This run uses the ASAP7 PDK with modified .lib files. The gates' delay, capacitance and power values were changed, so the results differ from those of the original ASAP7. The other PDK files (.lef, .gds, wire RC) are unchanged.

--- config.mk ---
export PLATFORM = asap7
export DESIGN_NAME = rx_diff_flat
export DESIGN_NICKNAME = d
export VERILOG_FILES = /design/src/rtl/usb_line_pkg.sv /design/src/rtl/rx_diff_if.sv /design/src/rtl/usb_sync.sv /design/src/rtl/rx_diff.sv /design/src/flat_wrapper.sv
export SDC_FILE = /design/constraint.sdc
export NUM_CORES = 1
export LEC_CHECK = 0
export ABC_CLOCK_PERIOD_IN_PS = 167
export BC_NLDM_LIB_FILES = /design/modified/asap7sc7p5t_AO_RVT_FF_nldm_211120.lib /design/modified/asap7sc7p5t_INVBUF_RVT_FF_nldm_220122.lib /design/modified/asap7sc7p5t_OA_RVT_FF_nldm_211120.lib /design/modified/asap7sc7p5t_SIMPLE_RVT_FF_nldm_211120.lib /design/modified/asap7sc7p5t_SEQ_RVT_FF_nldm_220123.lib
export BUFFER_PORTS_ARGS = -buffer_cell BUFx4_ASAP7_75t_R
export CAP_MARGIN = 20
export CORE_ASPECT_RATIO = 0.6
export CORE_MARGIN = 1
export CORE_UTILIZATION = 52
export CORNER = BC
export DETAILED_ROUTE_END_ITERATION = 16
export MAX_ROUTING_LAYER = M5
export PLACE_DENSITY = 0.76
export SYNTH_ARGS = -nofsm -noshare
export SYNTH_HDL_FRONTEND = slang
export SYNTH_HIERARCHICAL = 1
export SYNTH_MINIMUM_KEEP_SIZE = 0
export SYNTH_SLANG_ARGS = --single-unit
--- constraint.sdc ---
# times in ps, capacitances in fF
create_clock -name gclk -period 167 [get_ports gclk]
set_clock_uncertainty 5 [all_clocks]
set_input_delay 16.7 -clock gclk [delete_from_list [all_inputs] [get_ports gclk]]
set_output_delay 16.7 -clock gclk [all_outputs]
set_load 1 [all_outputs]
--- src/rtl/usb_line_pkg.sv ---
// USB line-state constants and receive FSM encoding
// shared by the differential receive front end.
package usb_line_pkg;

  localparam logic [1:0] SE0 = 2'b00;
  localparam logic [1:0] K   = 2'b01;
  localparam logic [1:0] J   = 2'b10;
  localparam logic [1:0] SE1 = 2'b11;

  typedef enum logic [2:0] {
    IDLE,
    ACTIVE,
    EOP,
    SE0_HOLD,
    BUS_RESET
  } rx_state_t;

endpackage

--- src/rtl/rx_diff_if.sv ---
// Line pins in, recovered bit stream and
// line events out of the receive front end.
interface rx_diff_if;

  logic       rxd_pos;
  logic       rxd_neg;
  logic       nrzi_data;
  logic       rx_data_valid;
  logic       rx_active;
  logic       eop_detect;
  logic       rx_error;
  logic       bus_reset;
  logic [1:0] line_state;

  modport master (
    input  rxd_pos,
    input  rxd_neg,
    output nrzi_data,
    output rx_data_valid,
    output rx_active,
    output eop_detect,
    output rx_error,
    output bus_reset,
    output line_state
  );

  modport slave (
    output rxd_pos,
    output rxd_neg,
    input  nrzi_data,
    input  rx_data_valid,
    input  rx_active,
    input  eop_detect,
    input  rx_error,
    input  bus_reset,
    input  line_state
  );

endinterface

--- src/rtl/usb_sync.sv ---
// Multi-flop synchroniser for one asynchronous
// line input; resets to a chosen idle level.
module usb_sync #(
  parameter int   STAGES  = 2,
  parameter logic RST_VAL = 1'b0
) (
  input  logic gclk,
  input  logic reset_l,
  input  logic din,
  output logic dout
);

  logic [STAGES-1:0] q;

  // shift the raw pin through the chain
  always_ff @(posedge gclk or negedge reset_l) begin
    if (!reset_l) begin
      q <= {STAGES{RST_VAL}};
    end else begin
      q <= {q[STAGES-2:0], din};
    end
  end

  assign dout = q[STAGES-1];

endmodule

--- src/rtl/rx_diff.sv ---
// Receive differential front end: classifies the
// line, recovers NRZI bits, flags EOP/error/reset.
module rx_diff
  import usb_line_pkg::*;
#(
  parameter int SYNC_STAGES      = 2,
  parameter int EOP_SE0_MAX      = 2,
  parameter int RESET_SE0_CYCLES = 16
) (
  input  logic       gclk,
  input  logic       reset_l,
  rx_diff_if.master  rx
);

  localparam int CW = $clog2(RESET_SE0_CYCLES + 1);
  localparam logic [CW-1:0] CNT_RST =
    CW'(RESET_SE0_CYCLES);
  localparam logic [CW-1:0] CNT_EOP =
    CW'(EOP_SE0_MAX);

  logic          pos_s;
  logic          neg_s;
  logic [1:0]    ls;
  rx_state_t     state;
  logic [CW-1:0] se0_cnt;
  logic [CW-1:0] cnt_inc;

  logic       nrzi_q;
  logic       valid_q;
  logic       active_q;
  logic       eop_q;
  logic       err_q;
  logic       breset_q;
  logic [1:0] ls_q;

  usb_sync #(
    .STAGES  (SYNC_STAGES),
    .RST_VAL (1'b1)
  ) u_sync_pos (
    .gclk    (gclk),
    .reset_l (reset_l),
    .din     (rx.rxd_pos),
    .dout    (pos_s)
  );

  usb_sync #(
    .STAGES  (SYNC_STAGES),
    .RST_VAL (1'b0)
  ) u_sync_neg (
    .gclk    (gclk),
    .reset_l (reset_l),
    .din     (rx.rxd_neg),
    .dout    (neg_s)
  );

  assign ls = {pos_s, neg_s};

  assign cnt_inc = (se0_cnt == CNT_RST) ?
    se0_cnt : se0_cnt + 1'b1;

  // line-state FSM with registered outputs
  always_ff @(posedge gclk or negedge reset_l) begin
    if (!reset_l) begin
      state    <= IDLE;
      se0_cnt  <= '0;
      nrzi_q   <= 1'b1;
      valid_q  <= 1'b0;
      active_q <= 1'b0;
      eop_q    <= 1'b0;
      err_q    <= 1'b0;
      breset_q <= 1'b0;
      ls_q     <= J;
    end else begin
      ls_q    <= ls;
      valid_q <= 1'b0;
      eop_q   <= 1'b0;
      err_q   <= 1'b0;
      if (ls == J || ls == K) begin
        se0_cnt <= '0;
      end
      unique case (state)
        IDLE: begin
          unique case (ls)
            J: ;
            K: begin
              state    <= ACTIVE;
              active_q <= 1'b1;
              valid_q  <= 1'b1;
              nrzi_q   <= 1'b0;
            end
            SE0: begin
              state   <= SE0_HOLD;
              se0_cnt <= CW'(1);
            end
            SE1: err_q <= 1'b1;
          endcase
        end
        ACTIVE: begin
          unique case (ls)
            J, K: begin
              valid_q <= 1'b1;
              nrzi_q  <= (ls == J);
            end
            SE0: begin
              state   <= EOP;
              se0_cnt <= CW'(1);
            end
            SE1: begin
              state    <= IDLE;
              active_q <= 1'b0;
              err_q    <= 1'b1;
            end
          endcase
        end
        EOP: begin
          unique case (ls)
            SE0: begin
              se0_cnt <= cnt_inc;
              if (cnt_inc == CNT_RST) begin
                state    <= BUS_RESET;
                active_q <= 1'b0;
                breset_q <= 1'b1;
                err_q    <= 1'b1;
              end
            end
            J: begin
              state    <= IDLE;
              active_q <= 1'b0;
              if (se0_cnt <= CNT_EOP) begin
                eop_q <= 1'b1;
              end else begin
                err_q <= 1'b1;
              end
            end
            K, SE1: begin
              state    <= IDLE;
              active_q <= 1'b0;
              err_q    <= 1'b1;
            end
          endcase
        end
        SE0_HOLD: begin
          unique case (ls)
            SE0: begin
              se0_cnt <= cnt_inc;
              if (cnt_inc == CNT_RST) begin
                state    <= BUS_RESET;
                breset_q <= 1'b1;
              end
            end
            J: state <= IDLE;
            K: begin
              state    <= ACTIVE;
              active_q <= 1'b1;
              valid_q  <= 1'b1;
              nrzi_q   <= 1'b0;
            end
            SE1: begin
              state <= IDLE;
              err_q <= 1'b1;
            end
          endcase
        end
        BUS_RESET: begin
          unique case (ls)
            SE0: se0_cnt <= cnt_inc;
            J: begin
              state    <= IDLE;
              breset_q <= 1'b0;
            end
            K: begin
              state    <= ACTIVE;
              breset_q <= 1'b0;
              active_q <= 1'b1;
              valid_q  <= 1'b1;
              nrzi_q   <= 1'b0;
            end
            SE1: begin
              state    <= IDLE;
              breset_q <= 1'b0;
              err_q    <= 1'b1;
            end
          endcase
        end
        default: begin
          state    <= IDLE;
          active_q <= 1'b0;
          breset_q <= 1'b0;
        end
      endcase
    end
  end

  assign rx.nrzi_data     = nrzi_q;
  assign rx.rx_data_valid = valid_q;
  assign rx.rx_active     = active_q;
  assign rx.eop_detect    = eop_q;
  assign rx.rx_error      = err_q;
  assign rx.bus_reset     = breset_q;
  assign rx.line_state    = ls_q;

endmodule

--- src/flat_wrapper.sv ---
// flat-port wrapper written by rule: the top's interface ports become plain ports
module rx_diff_flat import usb_line_pkg::*;
#(
  parameter int SYNC_STAGES      = 2,
  parameter int EOP_SE0_MAX      = 2,
  parameter int RESET_SE0_CYCLES = 16
)
  (gclk, reset_l, rx_rxd_pos, rx_rxd_neg, rx_nrzi_data, rx_rx_data_valid, rx_rx_active, rx_eop_detect, rx_rx_error, rx_bus_reset, rx_line_state);
  rx_diff_if rx_i ();
  input  logic gclk;
  input  logic reset_l;
  input wire logic [$bits(rx_i.rxd_pos)-1:0] rx_rxd_pos;
  input wire logic [$bits(rx_i.rxd_neg)-1:0] rx_rxd_neg;
  output wire logic [$bits(rx_i.nrzi_data)-1:0] rx_nrzi_data;
  output wire logic [$bits(rx_i.rx_data_valid)-1:0] rx_rx_data_valid;
  output wire logic [$bits(rx_i.rx_active)-1:0] rx_rx_active;
  output wire logic [$bits(rx_i.eop_detect)-1:0] rx_eop_detect;
  output wire logic [$bits(rx_i.rx_error)-1:0] rx_rx_error;
  output wire logic [$bits(rx_i.bus_reset)-1:0] rx_bus_reset;
  output wire logic [$bits(rx_i.line_state)-1:0] rx_line_state;
  assign rx_i.rxd_pos = rx_rxd_pos;
  assign rx_i.rxd_neg = rx_rxd_neg;
  assign rx_nrzi_data = rx_i.nrzi_data;
  assign rx_rx_data_valid = rx_i.rx_data_valid;
  assign rx_rx_active = rx_i.rx_active;
  assign rx_eop_detect = rx_i.eop_detect;
  assign rx_rx_error = rx_i.rx_error;
  assign rx_bus_reset = rx_i.bus_reset;
  assign rx_line_state = rx_i.line_state;
  rx_diff #(.SYNC_STAGES(SYNC_STAGES), .EOP_SE0_MAX(EOP_SE0_MAX), .RESET_SE0_CYCLES(RESET_SE0_CYCLES)) u_core (.gclk(gclk), .reset_l(reset_l), .rx(rx_i));
endmodule
--- asap7_excerpts/config.mk ---
# Some lines of asap7/config.mk
# A value set with ?= is a default, which the design's own settings replace.
export DONT_USE_CELLS          = *x1p*_ASAP7* *xp*_ASAP7*
export DONT_USE_CELLS          += SDF* ICG*
export IO_PLACER_H             ?= M4
export IO_PLACER_V             ?= M5
export PLACE_DENSITY ?= 0.60
export MIN_ROUTING_LAYER       ?= M2
export MIN_CLK_ROUTING_LAYER   ?= M4
export MAX_ROUTING_LAYER       ?= M7
--- asap7_excerpts/tech.lef ---
# Some lines of asap7/lef/asap7_tech_1x_201209.lef
LAYER M2
  TYPE ROUTING ;
  DIRECTION HORIZONTAL ;
  WIDTH 0.018 ;
  PITCH 0.045 0.036 ;
END M2
LAYER M3
  TYPE ROUTING ;
  DIRECTION VERTICAL ;
  PITCH 0.036 ;
  WIDTH 0.018 ;
END M3
LAYER M4
  TYPE ROUTING ;
  DIRECTION HORIZONTAL ;
  PITCH 0.048 ;
  WIDTH 0.024 ;
END M4
LAYER M5
  TYPE ROUTING ;
  DIRECTION VERTICAL ;
  PITCH 0.048 ;
  WIDTH 0.024 ;
END M5
LAYER M6
  TYPE ROUTING ;
  DIRECTION HORIZONTAL ;
  PITCH 0.064 ;
  WIDTH 0.032 ;
END M6
LAYER M7
  TYPE ROUTING ;
  DIRECTION VERTICAL ;
  PITCH 0.064 ;
  WIDTH 0.032 ;
  TYPE ROUTING ;
  DIRECTION VERTICAL ;
END M7
# Some lines of asap7/lef/asap7sc7p5t_28_R_1x_220121a.lef
SITE asap7sc7p5t
  CLASS CORE ;
  SIZE 0.054 BY 0.270 ;
END asap7sc7p5t
--- asap7_excerpts/setRC.tcl ---
# Some lines of asap7/setRC.tcl
# kohm/um and fF/um, for estimates until the routed wires are extracted.
set_layer_rc -layer M2 -resistance 4.62311E-02 -capacitance 1.84542E-01
set_layer_rc -layer M3 -resistance 3.63251E-02 -capacitance 1.53955E-01
set_layer_rc -layer M4 -resistance 2.03083E-02 -capacitance 1.89434E-01
set_layer_rc -layer M5 -resistance 1.93005E-02 -capacitance 1.71593E-01
set_layer_rc -layer M6 -resistance 1.18619E-02 -capacitance 1.76146E-01
set_layer_rc -layer M7 -resistance 1.25311E-02 -capacitance 1.47030E-01
set_wire_rc -signal -resistance 3.23151E-02 -capacitance 1.73323E-01
set_wire_rc -clock -resistance 5.13971E-02 -capacitance 1.44549E-01
--- asap7_excerpts/modified/cells.lib ---
/* modified .lib (not the original values) */
/* Excerpt of the modified library that the flow read. It holds, for a selection of cell families,
   the type with the most total area after synthesis. Some cells of the worst setup path after
   synthesis are included. Some of that path's arcs have their delay table, with only the index
   points near the path's slews and loads. Of an arc's conditions, only those that set its delay on
   the path are kept. Further tables are examples, with their first few index points only. Units and
   nominal conditions, the same in each file, are given once. Everything else is left out. */
/* /design/modified/asap7sc7p5t_AO_RVT_FF_nldm_211120.lib (modified) */
library (asap7sc7p5t_AO_RVT_FF_nldm_211120) {
  delay_model : table_lookup;
  capacitive_load_unit (1,ff);
  leakage_power_unit : "1pW";
  time_unit : "1ps";
  voltage_unit : "1V";
  nom_voltage : 0.77;
  lu_table_template (delay_template_7x7_x1) {
    variable_1 : input_net_transition;
    variable_2 : total_output_net_capacitance;
  }
  power_lut_template (power_template_7x7_x1) {
    variable_1 : input_transition_time;
    variable_2 : total_output_net_capacitance;
  }
  cell (AO21x1_ASAP7_75t_R) {
    area : 0.08748;
    leakage_power () {
      value : 173.872;
    }
    pin (Y) {
      direction : output;
      function : "(A1 * A2) + (B)";
      internal_power () {
        related_pin : "B";
        when : "(!A1 * !A2)";
        rise_power (power_template_7x7_x1) {
          index_1 ("5, 10");
          index_2 ("0.72, 1.44");
          values ( \
            "0.137019, 0.143465", \
            "0.13044, 0.135744" \
          );
        }
      }
    }
    pin (A1) {
      direction : input;
      capacitance : 0.446406;
    }
    pin (A2) {
      direction : input;
      capacitance : 0.456605;
    }
    pin (B) {
      direction : input;
      capacitance : 0.456813;
    }
  }
  cell (AOI21x1_ASAP7_75t_R) {
    area : 0.11664;
    pin (Y) {
      direction : output;
      function : "(!A1 * !B) + (!A2 * !B)";
      timing () {
        related_pin : "B";
        timing_sense : negative_unate;
        timing_type : combinational;
        when : "(A1 * !A2)";
        cell_rise (delay_template_7x7_x1) {
          index_1 ("5, 10");
          index_2 ("0.36, 0.72");
          values ( \
            "5.39744, 6.21088", \
            "6.60102, 7.41656" \
          );
        }
      }
    }
    pin (A1) {
      direction : input;
      capacitance : 0.892649;
    }
    pin (A2) {
      direction : input;
      capacitance : 0.784634;
    }
    pin (B) {
      direction : input;
      capacitance : 0.893966;
    }
  }
}
/* /design/modified/asap7sc7p5t_INVBUF_RVT_FF_nldm_220122.lib (modified) */
library (asap7sc7p5t_INVBUF_RVT_FF_nldm_211120) {
  lu_table_template (delay_template_7x7_x1) {
    variable_1 : input_net_transition;
    variable_2 : total_output_net_capacitance;
  }
  cell (BUFx2_ASAP7_75t_R) {
    area : 0.0729;
    leakage_power () {
      value : 131.338;
    }
    pin (Y) {
      direction : output;
      function : "A";
      timing () {
        related_pin : "A";
        timing_sense : positive_unate;
        timing_type : combinational;
        cell_rise (delay_template_7x7_x1) {
          index_1 ("5, 10, 20");
          index_2 ("1.44, 2.88, 5.76");
          values ( \
            "12.1913, 14.3885, 18.2846", \
            "13.6562, 15.8478, 19.7462", \
            "16.2523, 18.4302, 22.3187" \
          );
        }
      }
    }
    pin (A) {
      direction : input;
      capacitance : 0.542419;
    }
  }
  cell (INVx1_ASAP7_75t_R) {
    area : 0.04374;
    leakage_power () {
      value : 81.8667;
    }
    pin (Y) {
      direction : output;
      function : "!A";
    }
    pin (A) {
      direction : input;
      capacitance : 0.724739;
    }
  }
  cell (INVx2_ASAP7_75t_R) {
    area : 0.05832;
    pin (Y) {
      direction : output;
      function : "!A";
      timing () {
        related_pin : "A";
        timing_sense : negative_unate;
        timing_type : combinational;
        cell_fall (delay_template_7x7_x1) {
          index_1 ("20, 40, 80");
          index_2 ("2.88, 5.76, 11.52");
          values ( \
            "13.6855, 19.6699, 29.2043", \
            "17.5526, 25.5432, 37.5085", \
            "22.1694, 32.7894, 49.145" \
          );
        }
      }
    }
    pin (A) {
      direction : input;
      capacitance : 1.39968;
    }
  }
  cell (INVx3_ASAP7_75t_R) {
    area : 0.0729;
    pin (Y) {
      direction : output;
      function : "!A";
      timing () {
        related_pin : "A";
        timing_sense : negative_unate;
        timing_type : combinational;
        cell_rise (delay_template_7x7_x1) {
          index_1 ("10, 20, 40, 80");
          index_2 ("2.88, 5.76");
          values ( \
            "10.069, 13.8352", \
            "13.1643, 18.1046", \
            "17.5988, 24.2467", \
            "23.6307, 32.6151" \
          );
        }
      }
    }
    pin (A) {
      direction : input;
      capacitance : 2.07702;
    }
  }
}
/* /design/modified/asap7sc7p5t_OA_RVT_FF_nldm_211120.lib (modified) */
library (asap7sc7p5t_OA_RVT_FF_nldm_211120) {
  lu_table_template (delay_template_7x7_x1) {
    variable_1 : input_net_transition;
    variable_2 : total_output_net_capacitance;
  }
  power_lut_template (power_template_7x7_x1) {
    variable_1 : input_transition_time;
    variable_2 : total_output_net_capacitance;
  }
  cell (OA211x2_ASAP7_75t_R) {
    area : 0.11664;
    pin (Y) {
      direction : output;
      function : "(A1 * B * C) + (A2 * B * C)";
      timing () {
        related_pin : "C";
        timing_sense : positive_unate;
        timing_type : combinational;
        when : "(A1 * A2 * B)";
        cell_fall (delay_template_7x7_x1) {
          index_1 ("10, 20");
          index_2 ("1.44, 2.88, 5.76");
          values ( \
            "22.0764, 24.323, 27.8859", \
            "24.6025, 26.8529, 30.4042" \
          );
        }
      }
    }
    pin (A1) {
      direction : input;
      capacitance : 0.508696;
    }
    pin (A2) {
      direction : input;
      capacitance : 0.536194;
    }
    pin (B) {
      direction : input;
      capacitance : 0.410796;
    }
    pin (C) {
      direction : input;
      capacitance : 0.420425;
    }
  }
  cell (OAI21x1_ASAP7_75t_R) {
    area : 0.11664;
    leakage_power () {
      value : 164.834;
    }
    pin (Y) {
      direction : output;
      function : "(!A1 * !A2) + (!B)";
      internal_power () {
        related_pin : "B";
        when : "(!A1 * A2)";
        rise_power (power_template_7x7_x1) {
          index_1 ("5, 10");
          index_2 ("0.72, 1.44");
          values ( \
            "0.484197, 0.49356", \
            "0.472981, 0.47863" \
          );
        }
      }
    }
    pin (A1) {
      direction : input;
      capacitance : 1.16486;
    }
    pin (A2) {
      direction : input;
      capacitance : 1.01418;
    }
    pin (B) {
      direction : input;
      capacitance : 1.29616;
    }
  }
}
/* /design/modified/asap7sc7p5t_SIMPLE_RVT_FF_nldm_211120.lib (modified) */
library (asap7sc7p5t_SIMPLE_RVT_FF_nldm_250407) {
  lu_table_template (delay_template_7x7) {
    variable_1 : input_net_transition;
    variable_2 : total_output_net_capacitance;
  }
  cell (AND2x2_ASAP7_75t_R) {
    area : 0.08748;
    cell_leakage_power : 127.945;
    leakage_power () {
      value : 127.945;
    }
    pin (Y) {
      direction : output;
      function : "(A * B)";
    }
    pin (A) {
      direction : input;
      capacitance : 0.492008;
    }
    pin (B) {
      direction : input;
      capacitance : 0.502;
    }
  }
  cell (AND3x1_ASAP7_75t_R) {
    area : 0.08748;
    pin (Y) {
      direction : output;
      function : "(A * B * C)";
      timing () {
        related_pin : "C";
        timing_sense : positive_unate;
        timing_type : combinational;
        cell_fall (delay_template_7x7) {
          index_1 ("10, 20, 40");
          index_2 ("0.72, 1.44, 2.88");
          values ( \
            "14.8061, 17.0107, 21.0086", \
            "18.0513, 20.2924, 24.326", \
            "22.6103, 24.9325, 29.0334" \
          );
        }
      }
    }
    pin (A) {
      direction : input;
      capacitance : 0.56839;
    }
    pin (B) {
      direction : input;
      capacitance : 0.532829;
    }
    pin (C) {
      direction : input;
      capacitance : 0.561513;
    }
  }
  cell (NAND2x1_ASAP7_75t_R) {
    area : 0.08748;
    cell_leakage_power : 116.836;
    leakage_power () {
      value : 116.836;
    }
    pin (Y) {
      direction : output;
      function : "(!A) + (!B)";
      timing () {
        related_pin : "A";
        timing_sense : negative_unate;
        timing_type : combinational;
        cell_rise (delay_template_7x7) {
          index_1 ("5, 10");
          index_2 ("0.72, 1.44");
          values ( \
            "5.9713, 7.51304", \
            "7.23336, 8.78431" \
          );
        }
      }
    }
    pin (A) {
      direction : input;
      capacitance : 0.938713;
    }
    pin (B) {
      direction : input;
      capacitance : 0.940078;
    }
  }
  cell (NOR2x1_ASAP7_75t_R) {
    area : 0.08748;
    cell_leakage_power : 79.8188;
    leakage_power () {
      value : 79.8188;
    }
    pin (Y) {
      direction : output;
      function : "(!A * !B)";
      timing () {
        related_pin : "A";
        timing_sense : negative_unate;
        timing_type : combinational;
        cell_rise (delay_template_7x7) {
          index_1 ("5, 10, 20");
          index_2 ("0.72, 1.44, 2.88");
          values ( \
            "6.45256, 8.24906, 11.7628", \
            "7.61158, 9.46542, 12.9967", \
            "9.10477, 11.3151, 15.2389" \
          );
        }
      }
    }
    pin (A) {
      direction : input;
      capacitance : 0.795291;
    }
    pin (B) {
      direction : input;
      capacitance : 0.806059;
    }
  }
  cell (OR3x1_ASAP7_75t_R) {
    area : 0.08748;
    cell_leakage_power : 135.42;
    leakage_power () {
      value : 135.42;
    }
    pin (Y) {
      direction : output;
      function : "(A) + (B) + (C)";
    }
    pin (A) {
      direction : input;
      capacitance : 0.549104;
    }
    pin (B) {
      direction : input;
      capacitance : 0.515077;
    }
    pin (C) {
      direction : input;
      capacitance : 0.542865;
    }
  }
  cell (OR4x1_ASAP7_75t_R) {
    area : 0.10206;
    pin (Y) {
      direction : output;
      function : "(A) + (B) + (C) + (D)";
      timing () {
        related_pin : "C";
        timing_sense : positive_unate;
        timing_type : combinational;
        cell_fall (delay_template_7x7) {
          index_1 ("5, 10");
          index_2 ("1.44, 2.88");
          values ( \
            "28.7302, 33.5757", \
            "29.6367, 34.4877" \
          );
        }
      }
    }
    pin (A) {
      direction : input;
      capacitance : 0.551821;
    }
    pin (B) {
      direction : input;
      capacitance : 0.515462;
    }
    pin (C) {
      direction : input;
      capacitance : 0.514361;
    }
    pin (D) {
      direction : input;
      capacitance : 0.529572;
    }
  }
  cell (TIEHIx1_ASAP7_75t_R) {
    area : 0.04374;
    cell_leakage_power : 2.44751;
    leakage_power () {
      value : 2.44751;
    }
    pin (H) {
      direction : output;
      function : "1";
    }
  }
}
/* /design/modified/asap7sc7p5t_SEQ_RVT_FF_nldm_220123.lib (modified) */
library (asap7sc7p5t_SEQ_RVT_FF_nldm_220123) {
  lu_table_template (delay_template_7x7) {
    variable_1 : input_net_transition;
    variable_2 : total_output_net_capacitance;
  }
  power_lut_template (passive_power_template_7x1) {
    variable_1 : input_transition_time;
  }
  cell (DFFASRHQNx1_ASAP7_75t_R) {
    area : 0.37908;
    leakage_power () {
      value : 272.66;
    }
    pin (QN) {
      direction : output;
      function : "IQN";
      timing () {
        related_pin : "CLK";
        timing_sense : non_unate;
        timing_type : rising_edge;
        cell_fall (delay_template_7x7) {
          index_1 ("5, 10, 20");
          index_2 ("1.44, 2.88");
          values ( \
            "47.72, 55.1728", \
            "49.5339, 56.9875", \
            "52.8332, 60.2969" \
          );
        }
      }
    }
    pin (CLK) {
      direction : input;
      capacitance : 0.518247;
      internal_power () {
        when : "(!D * !RESETN * !SETN * !QN)";
        rise_power (passive_power_template_7x1) {
          index_1 ("5, 10");
          values ( \
            "0.331155, 0.326363" \
          );
        }
      }
    }
    pin (D) {
      direction : input;
      capacitance : 0.642132;
    }
    pin (RESETN) {
      direction : input;
      capacitance : 0.826996;
    }
    pin (SETN) {
      direction : input;
      capacitance : 1.19939;
    }
    ff (IQN,IQNN) {
      clear : "!SETN";
      clocked_on : "CLK";
      next_state : "!D";
      preset : "!RESETN";
    }
  }
}
The following results are with the modified .lib, not the original.
== Use of the excerpt's cells after synthesis ==
{| class="wikitable"
|+ Instances and area
! library cell !! number !! area of all instances (sq um)
|-
| DFFASRHQNx1 || 20 || 7.582
|-
| AO21x1 || 12 || 1.050
|-
| OAI21x1 || 7 || 0.816
|-
| AND2x2 || 7 || 0.612
|-
| AND3x1 || 6 || 0.525
|-
| INVx1 || 11 || 0.481
|-
| AOI21x1 || 3 || 0.350
|-
| BUFx2 || 4 || 0.292
|-
| INVx2 || 5 || 0.292
|-
| INVx3 || 4 || 0.292
|-
| NAND2x1 || 3 || 0.262
|-
| NOR2x1 || 3 || 0.262
|-
| OR3x1 || 3 || 0.262
|-
| OA211x2 || 2 || 0.233
|-
| OR4x1 || 2 || 0.204
|-
| TIEHIx1 || 3 || 0.131
|-
| other types (8) || 20 || 2.260
|-
| all cells || 115 || 15.907
|}

== Cell delays on the worst setup path before layout ==
No wires, ideal clock.

* Path type: register to register
* Clock arrival at the launching flip-flop: 0.0 ps

{| class="wikitable"
|+ Arc by arc
! library cell !! arc !! edge in and out !! input transition (ps) !! output load (fF) !! cell delay (ps)
|-
| DFFASRHQNx1 || CLK -> QN || rise -> fall || 0.0 || 2.08 || 49.2
|-
| INVx3 || A -> Y || fall -> rise || 26.6 || 5.42 || 19.5
|-
| INVx2 || A -> Y || rise -> fall || 23.9 || 3.20 || 15.2
|-
| AND3x1 || C -> Y || fall -> fall || 18.5 || 0.51 || 16.9
|-
| OR4x1 || C -> Y || fall -> fall || 6.2 || 1.71 || 29.9
|-
| OA211x2 || C -> Y || fall -> fall || 15.5 || 0.89 || 22.6
|-
| AOI21x1 || B -> Y || fall -> rise || 7.6 || 0.64 || 6.7
|}

* Arrival: 159.9 ps
* Data required time: 144.4 ps
* Path slack: -15.5 ps

The following results are with the modified .lib, not the original.
==> metrics.log <==
INFO  metric run_status = complete, but fails checks
INFO  metric violations = negative setup slack
INFO  metric clock_tree_from_tritoncts = built
INFO  metric swShare = between 30% and 40%
INFO  metric detailedRoute.firstPassIterationCount = 2
INFO  metric max-cap-violations = 0
INFO  metric pwr-share-comb = roughly two fifths
INFO  metric vias_per_cell = approximately 6.3
INFO  metric start_util = between 50% and 60%
INFO  metric flow.area_growth_from_synthesis = 35.4%
INFO  metric ctsRootBufferMaster = BUFx2_ASAP7_75t_R
INFO  metric drt_iter0_markers = 43
INFO  metric grt_first_pass_wirelength = 482 um
INFO  metric via_count = ~1,300
INFO  metric cp_data_arrival_time = between 150 and 200 ps
INFO  metric layout_commonest_cell = BUFx3_ASAP7_75t_R
INFO  metric layout-drive-gt1-share = between 40% and 50%
INFO  metric floorplan.die_area = approximately 57 sq um
INFO  metric slew_headroom = about 80%
INFO  metric layout_common_cells = BUFx3_ASAP7_75t_R, DFFASRHQNx1_ASAP7_75t_R, TIEHIx1_ASAP7_75t_R
INFO  metric period_share = 106%
INFO  metric critical_path_start_type = flip-flop
INFO  metric n_antenna_cell = 0
INFO  metric postRouteAntennaNets = 0
INFO  metric drt-total-wl = about 310 um
INFO  metric rsz0062_at_grt = true
INFO  metric internal-power = about 330 uW
INFO  metric cts.sink_count = 20
INFO  metric clock_pin_transition_on_the_worst_setup_and_hold_timing_paths = approximately 25 ps
INFO  metric power.density = approximately 23,000 nW/um^2
INFO  metric area_after_dpl = 19.5 sq um
INFO  metric gr-usage-all-layers = 8.43%
INFO  metric critical_path.endpoint_type = flip-flop
INFO  metric report.final.slew_viol_count = 0
INFO  metric die_height = 6.28 um
INFO  metric setup_violations = 4
INFO  metric num_io_pins = 12
INFO  metric design.final.nets = 180
INFO  metric worst_hold_path_type = input port to asynchronous set/reset pin
INFO  metric share_clk_of_total_power = approximately 22%
INFO  metric ys.warnings.count = 35
INFO  metric dpl_worst_slack = -8.91 ps
INFO  metric postSynthRegisterBits = 20
INFO  metric timing_worst_setup_path_type = flip-flop to flip-flop
INFO  metric power.static_leakage = approximately 0.019 uW
INFO  metric io_buffers = 11
INFO  metric core_ar = about 29 sq um
INFO  metric cts-buffers-inserted = 3
INFO  metric htree_num_levels = 1
INFO  metric layout.cell_area.non_filler = 21.5 sq um
INFO  metric post_route_worst_setup_slack = -9.38 ps
INFO  metric ys_seq_area_share = between 40% and 50%
INFO  metric die_x = roughly 9.1 um
INFO  metric mean_routed_wirelength_per_cell = roughly 1.5 um
INFO  metric post_synth_instance_area = between 15 and 20 sq um
INFO  metric synthesis.instances = ~120
INFO  metric seq_power_share = between 30% and 40%
INFO  metric timing.fmax = 5670 MHz
INFO  metric yosys.cell_types.count = 24
INFO  metric grt_pass1_vias = about 1,100
INFO  metric max_slew.worst_pin.slew = 71.2 ps
INFO  metric netSwitchingPower = 153 uW
INFO  metric placementRows = 15
INFO  metric critical_path_peak_fanout = 3
INFO  metric cp_data_required_time = approximately 180 ps
INFO  metric hpwl_detailed = ~220 um
INFO  metric clk_path_buf_depth = 2
INFO  metric clk_latency = 33 ps
INFO  metric drc = 0
INFO  metric timing_hold_violations_final = 0
INFO  metric power.ir.vdd_worst = 5.18 mV
INFO  metric synth.avg_cell_area = between 0.1 and 0.15 sq um
INFO  metric maximum_number_of_pins_on_one_net_before_global_route_repair = 21
INFO  metric gpl.final_weighted_congestion = 0.535
INFO  metric globalRoute.totalOverflow = 0
INFO  metric min_period = 176 ps
## power groups by stage
stage | Sequential [uW] | Clock, uW | Combinational, uW
3_5_place_dp | 183 | 0 | 175
5_1_grt | 180 | 112 | 205
4_1_cts | 179 | 107 | 193
3_3_place_gp | 182 | 0 | 172
2_1_floorplan | 187 | 0 | 107
6_report | 180 | 107 | 199
## final timing paths
check,from,to,slack [ps],depth (start not counted)
max in group asynchronous,reset_l,u_core/rx.line_state[1],109,3
worst max register to register,u_core/u_sync_pos/q[1],u_core/rx.rx_active,-9,6
worst min-delay path,reset_l,u_core/rx.bus_reset,1,3
min in group gclk,rx_rxd_neg,u_core/u_sync_neg/q[0],10,4
worst max-delay path,u_core/u_sync_pos/q[1],u_core/rx.rx_active,-9,6
worst min register to register,u_core/u_sync_neg/q[0],u_core/u_sync_neg/q[1],38,1
## state kept, by name (all words and copies together), names as in the netlist
register	cells
u_core/rx.nrzi_data	1
u_core/rx.rx_active	1
u_core/u_sync_neg/q	2
u_core/rx.line_state	2
u_core/state	3
u_core/rx.bus_reset	1
u_core/rx.rx_data_valid	1
u_core/rx.rx_error	1
u_core/rx.eop_detect	1
u_core/u_sync_pos/q	2
u_core/se0_cnt	5
## cell families (layout without fill, tap and decap cells)
group           Yosys count  in the layout  synth area share, %
compound gates           36             36                 23.8
buf+inv                  27             70                 10.9
flops                    20             20                 47.7
other cells               3             20                0.825
simple gates             29             29                 16.8
## routing by layer
metal,vias to the layer above,track usage [%],wire [um]
M5,0,0.893,3
M7,-,-,0
M3,115,12.6,153
M4,8,2.35,46
M2,687,15.6,111
M6,0,-,0
M1,481,-,-
## cell type report
| class | instances | area (sq um) |
|---|---|---|
| timing repair buffer | 46 | 4.13 |
| clock buffer | 4 | 0.335 |
| inverter | 20 | 1.08 |
| multi-input combinational | 65 | 6.66 |
| fill | 138 | 7.12 |
| tie | 20 | 0.875 |
| sequential | 20 | 7.58 |
| tap | 30 | 0.875 |
## critical path, stage by stage, from the launching register on
cell and delay, ps:
DFFASRHQNx1_ASAP7_75t_R 58, INVx3_ASAP7_75t_R 16, INVx3_ASAP7_75t_R 10, AND3x1_ASAP7_75t_R 16, OR4x1_ASAP7_75t_R 29, OA211x2_ASAP7_75t_R 21
AOI21x1_ASAP7_75t_R 7
## stage by stage
step                      hold WS (ps)  TNS (ps)  util [%]  power, uW  cells
after floorplan                  -18.7     -35.9         -        294    132
after global placement            15.5     -3.19      68.0        354    183
after detailed placement          15.5     -9.91      68.0        358    183
after CTS                         3.93     -15.6      73.4        478    200
after global routing              1.76     -45.1      75.2        498    205
final                             1.49     -20.3      75.2        486    205
## cells in the mapped netlist
cell type	n	share of area, %
INVx2_ASAP7_75t_R	5	1.8
AND4x1_ASAP7_75t_R	3	1.9
AND3x1_ASAP7_75t_R	6	3.3
OA21x2_ASAP7_75t_R	6	3.8
OA211x2_ASAP7_75t_R	2	1.5
BUFx3_ASAP7_75t_R	1	0.55
AO32x1_ASAP7_75t_R	4	2.9
INVx1_ASAP7_75t_R	11	3.0
AND2x2_ASAP7_75t_R	7	3.8
AO22x1_ASAP7_75t_R	2	1.6
AND2x4_ASAP7_75t_R	1	0.92
NOR2x1_ASAP7_75t_R	3	1.6
OR4x1_ASAP7_75t_R	2	1.3
AOI21x1_ASAP7_75t_R	3	2.2
NAND2x1_ASAP7_75t_R	3	1.6
BUFx6f_ASAP7_75t_R	2	1.8
OAI21x1_ASAP7_75t_R	7	5.1
DFFASRHQNx1_ASAP7_75t_R	20	48
OR2x2_ASAP7_75t_R	1	0.55
BUFx2_ASAP7_75t_R	4	1.8
TIEHIx1_ASAP7_75t_R	3	0.82
INVx3_ASAP7_75t_R	4	1.8
AO21x1_ASAP7_75t_R	12	6.6
OR3x1_ASAP7_75t_R	3	1.6
## repair_timing
action	in CTS	in global routing
hold buffers	8	0
hold endpoints to repair	22	0
setup buffers	5	6
setup endpoints to repair	11	12
pin swaps	3	13
cloned	0	0
resized for setup	5	2
Power figures use the tool's default switching activity.
